$ cat src/rtl/rb_pkg.sv
// Shared definitions for the forwarding register bank: default widths and
// the operand source codes reported on fwd_A / fwd_B.
package rb_pkg;

  localparam int RB_DATA_W = 16;
  localparam int RB_ADDR_W = 5;

  typedef enum logic [1:0] {
    FWD_FILE = 2'b00,
    FWD_EX   = 2'b01,
    FWD_DM   = 2'b10,
    FWD_WB   = 2'b11   // also reported when B takes the immediate
  } fwd_src_e;

endpackage

$ cat src/rtl/rb_fwd_block_if.sv
// Decode-side bus of the forwarding register bank: operand requests, the
// EX/DM/WB result buses, and the registered operands handed to execute.
interface rb_fwd_block_if
  import rb_pkg::*;
#(
  parameter int DATA_W = RB_DATA_W,
  parameter int ADDR_W = RB_ADDR_W
) ();

  logic [ADDR_W-1:0] RA;
  logic [ADDR_W-1:0] RB;
  logic [DATA_W-1:0] imm;
  logic              imm_sel;
  logic [DATA_W-1:0] ans_ex;
  logic [ADDR_W-1:0] RW_ex;
  logic              wr_ex;
  logic              ld_ex;
  logic [DATA_W-1:0] ans_dm;
  logic [ADDR_W-1:0] RW_dm;
  logic              wr_dm;
  logic [DATA_W-1:0] ans_wb;
  logic [ADDR_W-1:0] RW_wb;
  logic              wr_wb;
  logic [DATA_W-1:0] A;
  logic [DATA_W-1:0] B;
  logic              stall;
  logic [1:0]        fwd_A;
  logic [1:0]        fwd_B;

  modport master (
    output RA, RB, imm, imm_sel,
    output ans_ex, RW_ex, wr_ex, ld_ex,
    output ans_dm, RW_dm, wr_dm,
    output ans_wb, RW_wb, wr_wb,
    input  A, B, stall, fwd_A, fwd_B
  );

  modport slave (
    input  RA, RB, imm, imm_sel,
    input  ans_ex, RW_ex, wr_ex, ld_ex,
    input  ans_dm, RW_dm, wr_dm,
    input  ans_wb, RW_wb, wr_wb,
    output A, B, stall, fwd_A, fwd_B
  );

endinterface

$ cat src/rtl/rb_fwd_sel.sv
// Combinational operand selector: picks the youngest in-flight result for one
// source register and flags a load-use hazard on that source.
module rb_fwd_sel
  import rb_pkg::*;
#(
  parameter int DATA_W   = RB_DATA_W,
  parameter int ADDR_W   = RB_ADDR_W,
  parameter bit ZERO_REG = 1'b1
) (
  input  logic [ADDR_W-1:0] src,
  input  logic              use_imm,
  input  logic [DATA_W-1:0] imm,
  input  logic [DATA_W-1:0] file_data,
  input  logic [DATA_W-1:0] ans_ex,
  input  logic [ADDR_W-1:0] rw_ex,
  input  logic              wr_ex,
  input  logic              ld_ex,
  input  logic [DATA_W-1:0] ans_dm,
  input  logic [ADDR_W-1:0] rw_dm,
  input  logic              wr_dm,
  input  logic [DATA_W-1:0] ans_wb,
  input  logic [ADDR_W-1:0] rw_wb,
  input  logic              wr_wb,
  output logic [DATA_W-1:0] data,
  output fwd_src_e          code,
  output logic              load_hazard
);

  logic is_zero;

  assign is_zero = ZERO_REG && (src == '0);

  // NOTE: every output gets a default before the if-chain so no path can infer a latch.
  always_comb begin
    data = file_data;
    code = FWD_FILE;
    if (use_imm) begin
      data = imm;
      code = FWD_WB;
    end else if (is_zero) begin
      data = '0;
      code = FWD_FILE;
    end else if (wr_ex && !ld_ex && (rw_ex == src)) begin
      data = ans_ex;
      code = FWD_EX;
    end else if (wr_dm && (rw_dm == src)) begin
      data = ans_dm;
      code = FWD_DM;
    end else if (wr_wb && (rw_wb == src)) begin
      data = ans_wb;
      code = FWD_WB;
    end
  end

  // A load in EX cannot supply its value yet, so a matching source must wait.
  assign load_hazard = !use_imm && !is_zero && wr_ex && ld_ex && (rw_ex == src);

endmodule

$ cat src/rtl/rb_fwd_block.sv
// Register bank with internal operand forwarding and load-use stall,
// registering the A/B operands for the EX stage.
module rb_fwd_block
  import rb_pkg::*;
#(
  parameter int DATA_W   = RB_DATA_W,
  parameter int ADDR_W   = RB_ADDR_W,
  parameter bit ZERO_REG = 1'b1
) (
  input logic           clk,
  input logic           rst_n,
  rb_fwd_block_if.slave bus
);

  localparam int NREG = 2 ** ADDR_W;

  logic [DATA_W-1:0] rf_q [NREG];
  logic [DATA_W-1:0] rf_d [NREG];
  logic [DATA_W-1:0] a_q, a_d, b_q, b_d, a_sel, b_sel;
  fwd_src_e          fa_q, fa_d, fb_q, fb_d, fa_sel, fb_sel;
  logic              hz_a, hz_b, stall;

  rb_fwd_sel #(.DATA_W(DATA_W), .ADDR_W(ADDR_W), .ZERO_REG(ZERO_REG)) u_sel_a (
    .src(bus.RA), .use_imm(1'b0), .imm('0), .file_data(rf_q[bus.RA]),
    .ans_ex(bus.ans_ex), .rw_ex(bus.RW_ex), .wr_ex(bus.wr_ex), .ld_ex(bus.ld_ex),
    .ans_dm(bus.ans_dm), .rw_dm(bus.RW_dm), .wr_dm(bus.wr_dm),
    .ans_wb(bus.ans_wb), .rw_wb(bus.RW_wb), .wr_wb(bus.wr_wb),
    .data(a_sel), .code(fa_sel), .load_hazard(hz_a)
  );

  rb_fwd_sel #(.DATA_W(DATA_W), .ADDR_W(ADDR_W), .ZERO_REG(ZERO_REG)) u_sel_b (
    .src(bus.RB), .use_imm(bus.imm_sel), .imm(bus.imm), .file_data(rf_q[bus.RB]),
    .ans_ex(bus.ans_ex), .rw_ex(bus.RW_ex), .wr_ex(bus.wr_ex), .ld_ex(bus.ld_ex),
    .ans_dm(bus.ans_dm), .rw_dm(bus.RW_dm), .wr_dm(bus.wr_dm),
    .ans_wb(bus.ans_wb), .rw_wb(bus.RW_wb), .wr_wb(bus.wr_wb),
    .data(b_sel), .code(fb_sel), .load_hazard(hz_b)
  );

  assign stall = hz_a | hz_b;

  // Write-back proceeds even while stalled; register 0 stays hard-wired when enabled.
  always_comb begin
    rf_d = rf_q;
    if (bus.wr_wb && !(ZERO_REG && (bus.RW_wb == '0))) begin
      rf_d[bus.RW_wb] = bus.ans_wb;
    end
  end

  always_comb begin
    a_d  = a_q;
    b_d  = b_q;
    fa_d = fa_q;
    fb_d = fb_q;
    if (!stall) begin
      a_d  = a_sel;
      b_d  = b_sel;
      fa_d = fa_sel;
      fb_d = fb_sel;
    end
  end

  // NOTE: the file is a flop array, not a RAM macro, so it is cleared on reset like the operand registers.
  always_ff @(posedge clk) begin
    if (!rst_n) begin
      rf_q <= '{default: '0};
      a_q  <= '0;
      b_q  <= '0;
      fa_q <= FWD_FILE;
      fb_q <= FWD_FILE;
    end else begin
      rf_q <= rf_d;
      a_q  <= a_d;
      b_q  <= b_d;
      fa_q <= fa_d;
      fb_q <= fb_d;
    end
  end

  assign bus.A     = a_q;
  assign bus.B     = b_q;
  assign bus.fwd_A = fa_q;
  assign bus.fwd_B = fb_q;
  assign bus.stall = stall;

endmodule

$ cat src/flat_wrapper.sv
// flat-port wrapper written by rule: the top's interface ports become plain ports
module rb_fwd_block_flat import rb_pkg::*;
#(
  parameter int DATA_W   = RB_DATA_W,
  parameter int ADDR_W   = RB_ADDR_W,
  parameter bit ZERO_REG = 1'b1
)
  (clk, rst_n, bus_RA, bus_RB, bus_imm, bus_imm_sel, bus_ans_ex, bus_RW_ex, bus_wr_ex, bus_ld_ex, bus_ans_dm, bus_RW_dm, bus_wr_dm, bus_ans_wb, bus_RW_wb, bus_wr_wb, bus_A, bus_B, bus_stall, bus_fwd_A, bus_fwd_B);
  rb_fwd_block_if #(.DATA_W(DATA_W), .ADDR_W(ADDR_W)) bus_i ();
  input logic clk;
  input logic rst_n;
  input wire logic [$bits(bus_i.RA)-1:0] bus_RA;
  input wire logic [$bits(bus_i.RB)-1:0] bus_RB;
  input wire logic [$bits(bus_i.imm)-1:0] bus_imm;
  input wire logic [$bits(bus_i.imm_sel)-1:0] bus_imm_sel;
  input wire logic [$bits(bus_i.ans_ex)-1:0] bus_ans_ex;
  input wire logic [$bits(bus_i.RW_ex)-1:0] bus_RW_ex;
  input wire logic [$bits(bus_i.wr_ex)-1:0] bus_wr_ex;
  input wire logic [$bits(bus_i.ld_ex)-1:0] bus_ld_ex;
  input wire logic [$bits(bus_i.ans_dm)-1:0] bus_ans_dm;
  input wire logic [$bits(bus_i.RW_dm)-1:0] bus_RW_dm;
  input wire logic [$bits(bus_i.wr_dm)-1:0] bus_wr_dm;
  input wire logic [$bits(bus_i.ans_wb)-1:0] bus_ans_wb;
  input wire logic [$bits(bus_i.RW_wb)-1:0] bus_RW_wb;
  input wire logic [$bits(bus_i.wr_wb)-1:0] bus_wr_wb;
  output wire logic [$bits(bus_i.A)-1:0] bus_A;
  output wire logic [$bits(bus_i.B)-1:0] bus_B;
  output wire logic [$bits(bus_i.stall)-1:0] bus_stall;
  output wire logic [$bits(bus_i.fwd_A)-1:0] bus_fwd_A;
  output wire logic [$bits(bus_i.fwd_B)-1:0] bus_fwd_B;
  assign bus_i.RA = bus_RA;
  assign bus_i.RB = bus_RB;
  assign bus_i.imm = bus_imm;
  assign bus_i.imm_sel = bus_imm_sel;
  assign bus_i.ans_ex = bus_ans_ex;
  assign bus_i.RW_ex = bus_RW_ex;
  assign bus_i.wr_ex = bus_wr_ex;
  assign bus_i.ld_ex = bus_ld_ex;
  assign bus_i.ans_dm = bus_ans_dm;
  assign bus_i.RW_dm = bus_RW_dm;
  assign bus_i.wr_dm = bus_wr_dm;
  assign bus_i.ans_wb = bus_ans_wb;
  assign bus_i.RW_wb = bus_RW_wb;
  assign bus_i.wr_wb = bus_wr_wb;
  assign bus_A = bus_i.A;
  assign bus_B = bus_i.B;
  assign bus_stall = bus_i.stall;
  assign bus_fwd_A = bus_i.fwd_A;
  assign bus_fwd_B = bus_i.fwd_B;
  rb_fwd_block #(.DATA_W(DATA_W), .ADDR_W(ADDR_W), .ZERO_REG(ZERO_REG)) u_core (.clk(clk), .rst_n(rst_n), .bus(bus_i));
endmodule
$ cat config.mk
export PLATFORM = asap7
export DESIGN_NAME = rb_fwd_block_flat
export DESIGN_NICKNAME = d
export VERILOG_FILES = /design/src/rtl/rb_pkg.sv /design/src/rtl/rb_fwd_block_if.sv /design/src/rtl/rb_fwd_sel.sv /design/src/rtl/rb_fwd_block.sv /design/src/flat_wrapper.sv
export SDC_FILE = /design/constraint.sdc
export NUM_CORES = 2
export LEC_CHECK = 0
export BUFFER_PORTS_ARGS = -buffer_cell BUFx2_ASAP7_75t_R
export CORE_MARGIN = 1
export CORE_UTILIZATION = 58
export CORNER = BC
export DETAILED_ROUTE_END_ITERATION = 6
export PLACE_DENSITY_LB_ADDON = 0.2
export SLEW_MARGIN = 20
export SYNTH_ARGS = -nofsm -noshare
export SYNTH_HDL_FRONTEND = slang
export SYNTH_SLANG_ARGS = --single-unit
$ cat constraint.sdc
# times in ps, capacitances in fF
create_clock -name clk -period 410 [get_ports clk]
set_clock_uncertainty 5 [all_clocks]
set_input_delay 41 -clock clk [delete_from_list [all_inputs] [get_ports clk]]
set_output_delay 41 -clock clk [all_outputs]
set_load 1 [all_outputs]
# [Word level (Yosys, flattened, before mapping)]
# Index checks and enable logic that the tools add are counted.
[op_classes] magnitude_cmp=4 n_eq_ne=6 mux=27 bitwise_logic=4 reduce_logical=24
[op_table] op="512-bit bitwise mux" count=1
[op_table] op="16-bit two-way mux" count=14
[op_table] op="16-bit binary-select mux with 5-bit select" count=2
[op_table] op="16-bit demux with 5-bit select" count=1
[op_table] op="5-bit == test" count=6
[op_table] op="6-bit greater-or-equal comparator (second input constant)" count=3
[op_table] op="2-bit two-way mux" count=9
[op_table] op="5-bit NOT with 6-bit output" count=3
[op_table] op="1-bit logical AND" count=16
[op_table] op="5-bit logical NOT" count=3
[op_table] op="6-bit by 1-bit < comparator with 1-bit output (second input constant)" count=1
[op_table] op="1-bit logical NOT" count=5
[op_table] op="1-bit OR" count=1
[totals] regBits=548 in_bits=96 out_inout_bits=37 elab_cells=101

# [Longest topological paths before layout]
[depth] ltp_word=9 mapped_depth=11 depth_no_buf=8

# [Modules after synthesis]
# A second synthesis with hierarchy kept.
[hier_totals] cells_unflattened=3999 hier_area_um2=498.067
[by_module_without_submodules] mod="rb_fwd_block" instances=1 cells_per_inst=3693 area_each_um2=456.923 seq_area_each_um2=155.131
[by_module_without_submodules] mod="rb_fwd_sel" instances=2 cells_per_inst=153 area_each_um2=20.572 seq_area_each_um2=0.000

# [Worst setup path before layout]
# OpenSTA, ideal clock, no wires.
[synth_timing] kind="input port to flip-flop" startpoint="in bus_RB[4]" endpoint="reg u_core.a_q[11], in the netlist u_core.bus.A[11]" setup_ps=15.0 arrival_ps=228.2 t_required_ps=390.0 path_slack_ps=161.7 cell_stages=10 path_buffers=2 path_cell_list="BUFx4f > INVx4 > AO221x1 > OR4x1 > AO21x2 > INVx2 > BUFx3 > AND2x2 > OA21x2 > OA21x2"
[synth_between] elab_chain_len=7
[synth_rtl] element="from (decl)" line_no="flat_wrapper.sv:13" rtl="input wire logic [$bits(bus_i.RB)-1:0] bus_RB;"
[synth_rtl] element="5-bit logical NOT" line_no="rb_fwd_sel.sv:31" rtl="assign is_zero = ZERO_REG && (src == '0);"
[synth_rtl] element="1-bit logical NOT" line_no="rb_fwd_sel.sv:56" rtl="assign load_hazard = !use_imm && !is_zero && wr_ex && ld_ex && (rw_ex == src);"
[synth_rtl] element="1-bit logical AND (3 in series)" line_no="rb_fwd_sel.sv:56"
[synth_rtl] element="1-bit logical AND *" line_no="rb_fwd_sel.sv:56"
[synth_rtl] element="1-bit OR *" line_no="rb_fwd_block.sv:39" rtl="assign stall = hz_a | hz_b;"
[synth_rtl] element="to (signal assigned)" line_no="rb_fwd_block.sv:66" rtl="a_q <= '0;"
[synth_rtl] element="to (signal assigned)" line_no="rb_fwd_block.sv:72" rtl="a_q <= a_d;"
[synth_rtl] element="to (decl)" line_no="rb_fwd_block.sv:19" rtl="logic [DATA_W-1:0] a_q, a_d, b_q, b_d, a_sel, b_sel;"
# Every way passes the cells marked *; elsewhere a longest branch is shown, timed or not.
# A chain may end at the register's enable or synchronous reset.

# [Worst setup path in the final report]
[layout_timing] startpoint="in bus_RA[0]" endpoint="out bus_stall"
[layout_between] elab_chain_len=6
[layout_rtl] element="from (decl)" line_no="flat_wrapper.sv:12" rtl="input wire logic [$bits(bus_i.RA)-1:0] bus_RA;"
[layout_rtl] element="5-bit logical NOT" line_no="rb_fwd_sel.sv:31"
[layout_rtl] element="1-bit logical NOT" line_no="rb_fwd_sel.sv:56"
[layout_rtl] element="1-bit logical AND (2 in series)" line_no="rb_fwd_sel.sv:56"
[layout_rtl] element="1-bit logical AND *" line_no="rb_fwd_sel.sv:56"
[layout_rtl] element="1-bit OR *" line_no="rb_fwd_block.sv:39"
[layout_rtl] element="to (decl)" line_no="flat_wrapper.sv:28" rtl="output wire logic [$bits(bus_i.stall)-1:0] bus_stall;"
# Marks and branches as above.

==> reports/qor.yml <==
synth_comb_area_leader: "compound AO/OA/AOI/OAI gates"
status: "finished, final reports clean"
leakage_uw: 0.343
rsz0062_at_grt: "no"
grt_pass1_vias: 33200
hp-class: "input port to register"
die_y_um: 30.8
synthesis.area_um2: 480
drv_slew: 0
synthAdderAreaFrac_pct: 0
final_area_um2: 491
p_sw_share_pct: 27.5
worstReg2RegStart: "u_core.rf_q[195]$_SDFFE_PN0P_"
post_cts.repair.setup_buffers: 0
switching_power_uw: 1230
vias_per_cell: 9.62
fin_crit_ps: 337
wirelength_um: 14600
holdWs_ps: 1.21
yosysWarningCount: 1
hpwl_um: 9330
fin_cells: 4179
clk_latency_ps: 86
r2r_end: "u_core.bus.A[3]$_SDFFE_PN0N_"
synth-compound-area-share_pct: 35.7
synth_top_area_cell: "DFFHQNx1"
setup_viol: 0
grt_use_total_pct: 17.9
drtAntennaViolNets: 0
slew_headroom_pct: 22.0
reg2reg_depth: 7
synth_top_area_share_pct: 32.3
grt_pass1_wl_um: 20600
die-area_um2: 947
drc: 0
drive_above_1_share_pct: 38.3
combPwrFrac_pct: 18.7
critPathArrivalTime_ps: 291
root_buffer: "BUFx8"
wirelength_m2_um: 4430
min_period_over_period_pct: 82.3
syn_area_per_cell_um2: 0.119
yosys.area_share.simple_pct: 21.5
io_pins: 133
cts_buffers: 29
h-tree-depth: 1
clock_sinks: 532
synth_cell_types: 34
rows: 106
grt_max_degree: 107
seqPwrFrac_pct: 45.5
cp_max_fo: 71
vias: 40200
power.internal_uw: 3240
p_per_area_mw_per_mm2: 9100
end_kind: "primary output"
dp.cells: 4066
clockBufferDepth: 3
tns_ps: 0
tritoncts: "done"
cp-startpoint: "bus_RA[0]"
post_dp_cell_area_um2: 474
start_util_pct: 58.4
fin_nets: 3989
wl_m3_um: 7340
gp_congestion: 0.649
path_class: "input port to primary output"
first_iter_violations: 1443
synth-seq-cells: 532
core-area_um2: 822
tightest_slew_ps: 250
final-hold-violation-count: 0
cp-start-kind: "input port"
fmax_mhz: 2970
avgRoutedWirePerCell_um: 3.50
area_growth_pct: 2.36
irDropWorstVdd_uv: 5180
synthXorXnorAreaFrac_pct: 0.768
crit_required_ps: 364
cts.reportedPaths.clkPinSlew_ps: 22
reg2reg_slack_ps: 191
grt-ovfl-total: 0
syn_inst: 4021
dr_wl_m4_um: 2190
port-buffer-count: 132
dr.pass1.iters: 5
die_w_um: 30.8
max_cap_viol_count: 0
clock_power_share_pct: 35.8
synth_seq_area_share_pct: 32.3
synth.area.top_cells: "DFFHQNx1, OA211x2, NAND2x1"
synth_fp_nets: 4117
endpoint: "bus_stall"
diodes: 0
[cells by family (layout without fill, tap and decap cells)]
group	Yosys count	count (layout)
compound gates	1554	1554
xor+xnor	23	23
flops	532	532
buf+inv	749	641
simple gates	1163	1163
[layout by cell type (no fill, tap or decap), types with 3 or more instances in the layout]
| cell | Yosys | final |
|---|---|---|
| OR3x1 | 103 | 103 |
| BUFx12 | 0 | 9 |
| AND2x2 | 133 | 133 |
| OR4x1 | 54 | 54 |
| AND3x1 | 105 | 105 |
| BUFx2 | 420 | 194 |
| INVx1 | 296 | 294 |
| XNOR2x2 | 15 | 15 |
| NOR2x1 | 37 | 36 |
| DFFHQNx1 | 532 | 532 |
| AO221x1 | 50 | 50 |
| NAND2x1 | 707 | 707 |
| AOI22x1 | 32 | 32 |
| BUFx16f | 0 | 26 |
| BUFx6f | 6 | 26 |
| BUFx8 | 0 | 5 |
| INVx3 | 0 | 4 |
| INVx2 | 1 | 3 |
| OAI21x1 | 54 | 54 |
| BUFx3 | 21 | 73 |
| AOI21x1 | 49 | 49 |
| OA211x2 | 858 | 858 |
| OA21x2 | 133 | 133 |
| AND4x1 | 11 | 11 |
| XOR2x2 | 8 | 8 |
| AO21x1 | 372 | 372 |
| AOI221x1 | 3 | 3 |
| OR5x1 | 6 | 6 |
[through the flow]
stage	utilization (%)	setup WS, ps	total power, µW
floorplan	-	162	2750
global placement	57.7	61.4	2890
detailed placement	57.7	52.5	2900
CTS	59.8	107	4440
global route	59.8	79.8	4530
finish	59.8	72.7	4470
[critical path: stages]
cell	delay (ps)
BUFx8	24
XNOR2x2	38
AND5x1	36
NAND2x1	12
AO21x2	25
INVx2	8
BUFx6f	29
BUFx2	22
[Yosys cell counts]
cell type  count
DFFHQNx1     532
AO32x1         1
OA21x2       133
INVx1        296
XOR2x2         8
NAND3x1        1
BUFx4f         4
AND4x1        11
AOI221x1       3
AO21x2         1
NOR2x1        37
AOI21x1       49
OR3x1        103
AND3x1       105
AO221x1       50
AND2x2       133
INVx2          1
NOR3x1         2
AO21x1       372
AND5x1         2
OR5x1          6
BUFx6f         6
INVx4          1
NAND2x1      707
OR2x2          1
OR4x1         54
OA211x2      858
OAI21x1       54
AOI22x1       32
BUFx2        420
OR3x2          1
BUFx3         21
OA222x2        1
XNOR2x2       15
[worst min-delay path by stage]
stage	startpoint	endpoint	slack [ps]	depth (start not counted)
after global routing	bus_ans_dm[2]	u_core.bus.B[2]$_SDFFE_PN0N_	0.7	5
after detailed placement	u_core.bus.fwd_B[1]$_SDFFE_PN0N_	u_core.bus.fwd_B[1]$_SDFFE_PN0N_	48	2
final	bus_ans_dm[14]	u_core.bus.A[14]$_SDFFE_PN0N_	1	4
after floorplan	u_core.bus.B[10]$_SDFFE_PN0N_	u_core.bus.B[10]$_SDFFE_PN0N_	46	2
after global placement	u_core.bus.fwd_B[1]$_SDFFE_PN0N_	u_core.bus.fwd_B[1]$_SDFFE_PN0N_	47	2
after CTS	bus_ans_dm[3]	u_core.bus.B[3]$_SDFFE_PN0N_	0.09	5
[routing by layer]
| metal | vias up | track usage (%) | share of wire, % |
|---|---|---|---|
| M6 | 4 | 0 | 0.034 |
| M7 | - | 0.0355 | 0.020 |
| M1 | 14000 | - | - |
| M5 | 10 | 4.96 | 4.6 |
| M4 | 465 | 4.51 | 15 |
| M3 | 3862 | 38.1 | 50 |
| M2 | 21900 | 39.1 | 30 |
[layout make-up]
class                      count  area (µm²)
timing repair buffer         292        24.5
fill                        4389         331
multi-input combinational   2740         278
inverter                     298        13.1
clock buffer                  45        12.3
clock inverter                 6       0.539
tap                          266        7.76
sequential                   532         155
[repair_timing]
item	CTS	global route
endpoints found under the hold margin	33	1
resized for setup	0	0
hold buffers	61	1
[sequential cells by signal (all words and copies together), names as in the netlist]
signal and cells:
u_core.bus.A 16, u_core.bus.B 16, u_core.bus.fwd_A 2, u_core.bus.fwd_B 2, u_core.rf_q 496
[power by group through the flow]
stage | combinational (µW) | sequential (µW) | clock [µW]
floorplan | 649 | 2100 | 0
global placement | 792 | 2100 | 0
detailed placement | 793 | 2100 | 0
CTS | 811 | 2040 | 1590
global route | 848 | 2030 | 1640
finish | 834 | 2040 | 1600
No activity file was read; power rests on OpenSTA's default activity.
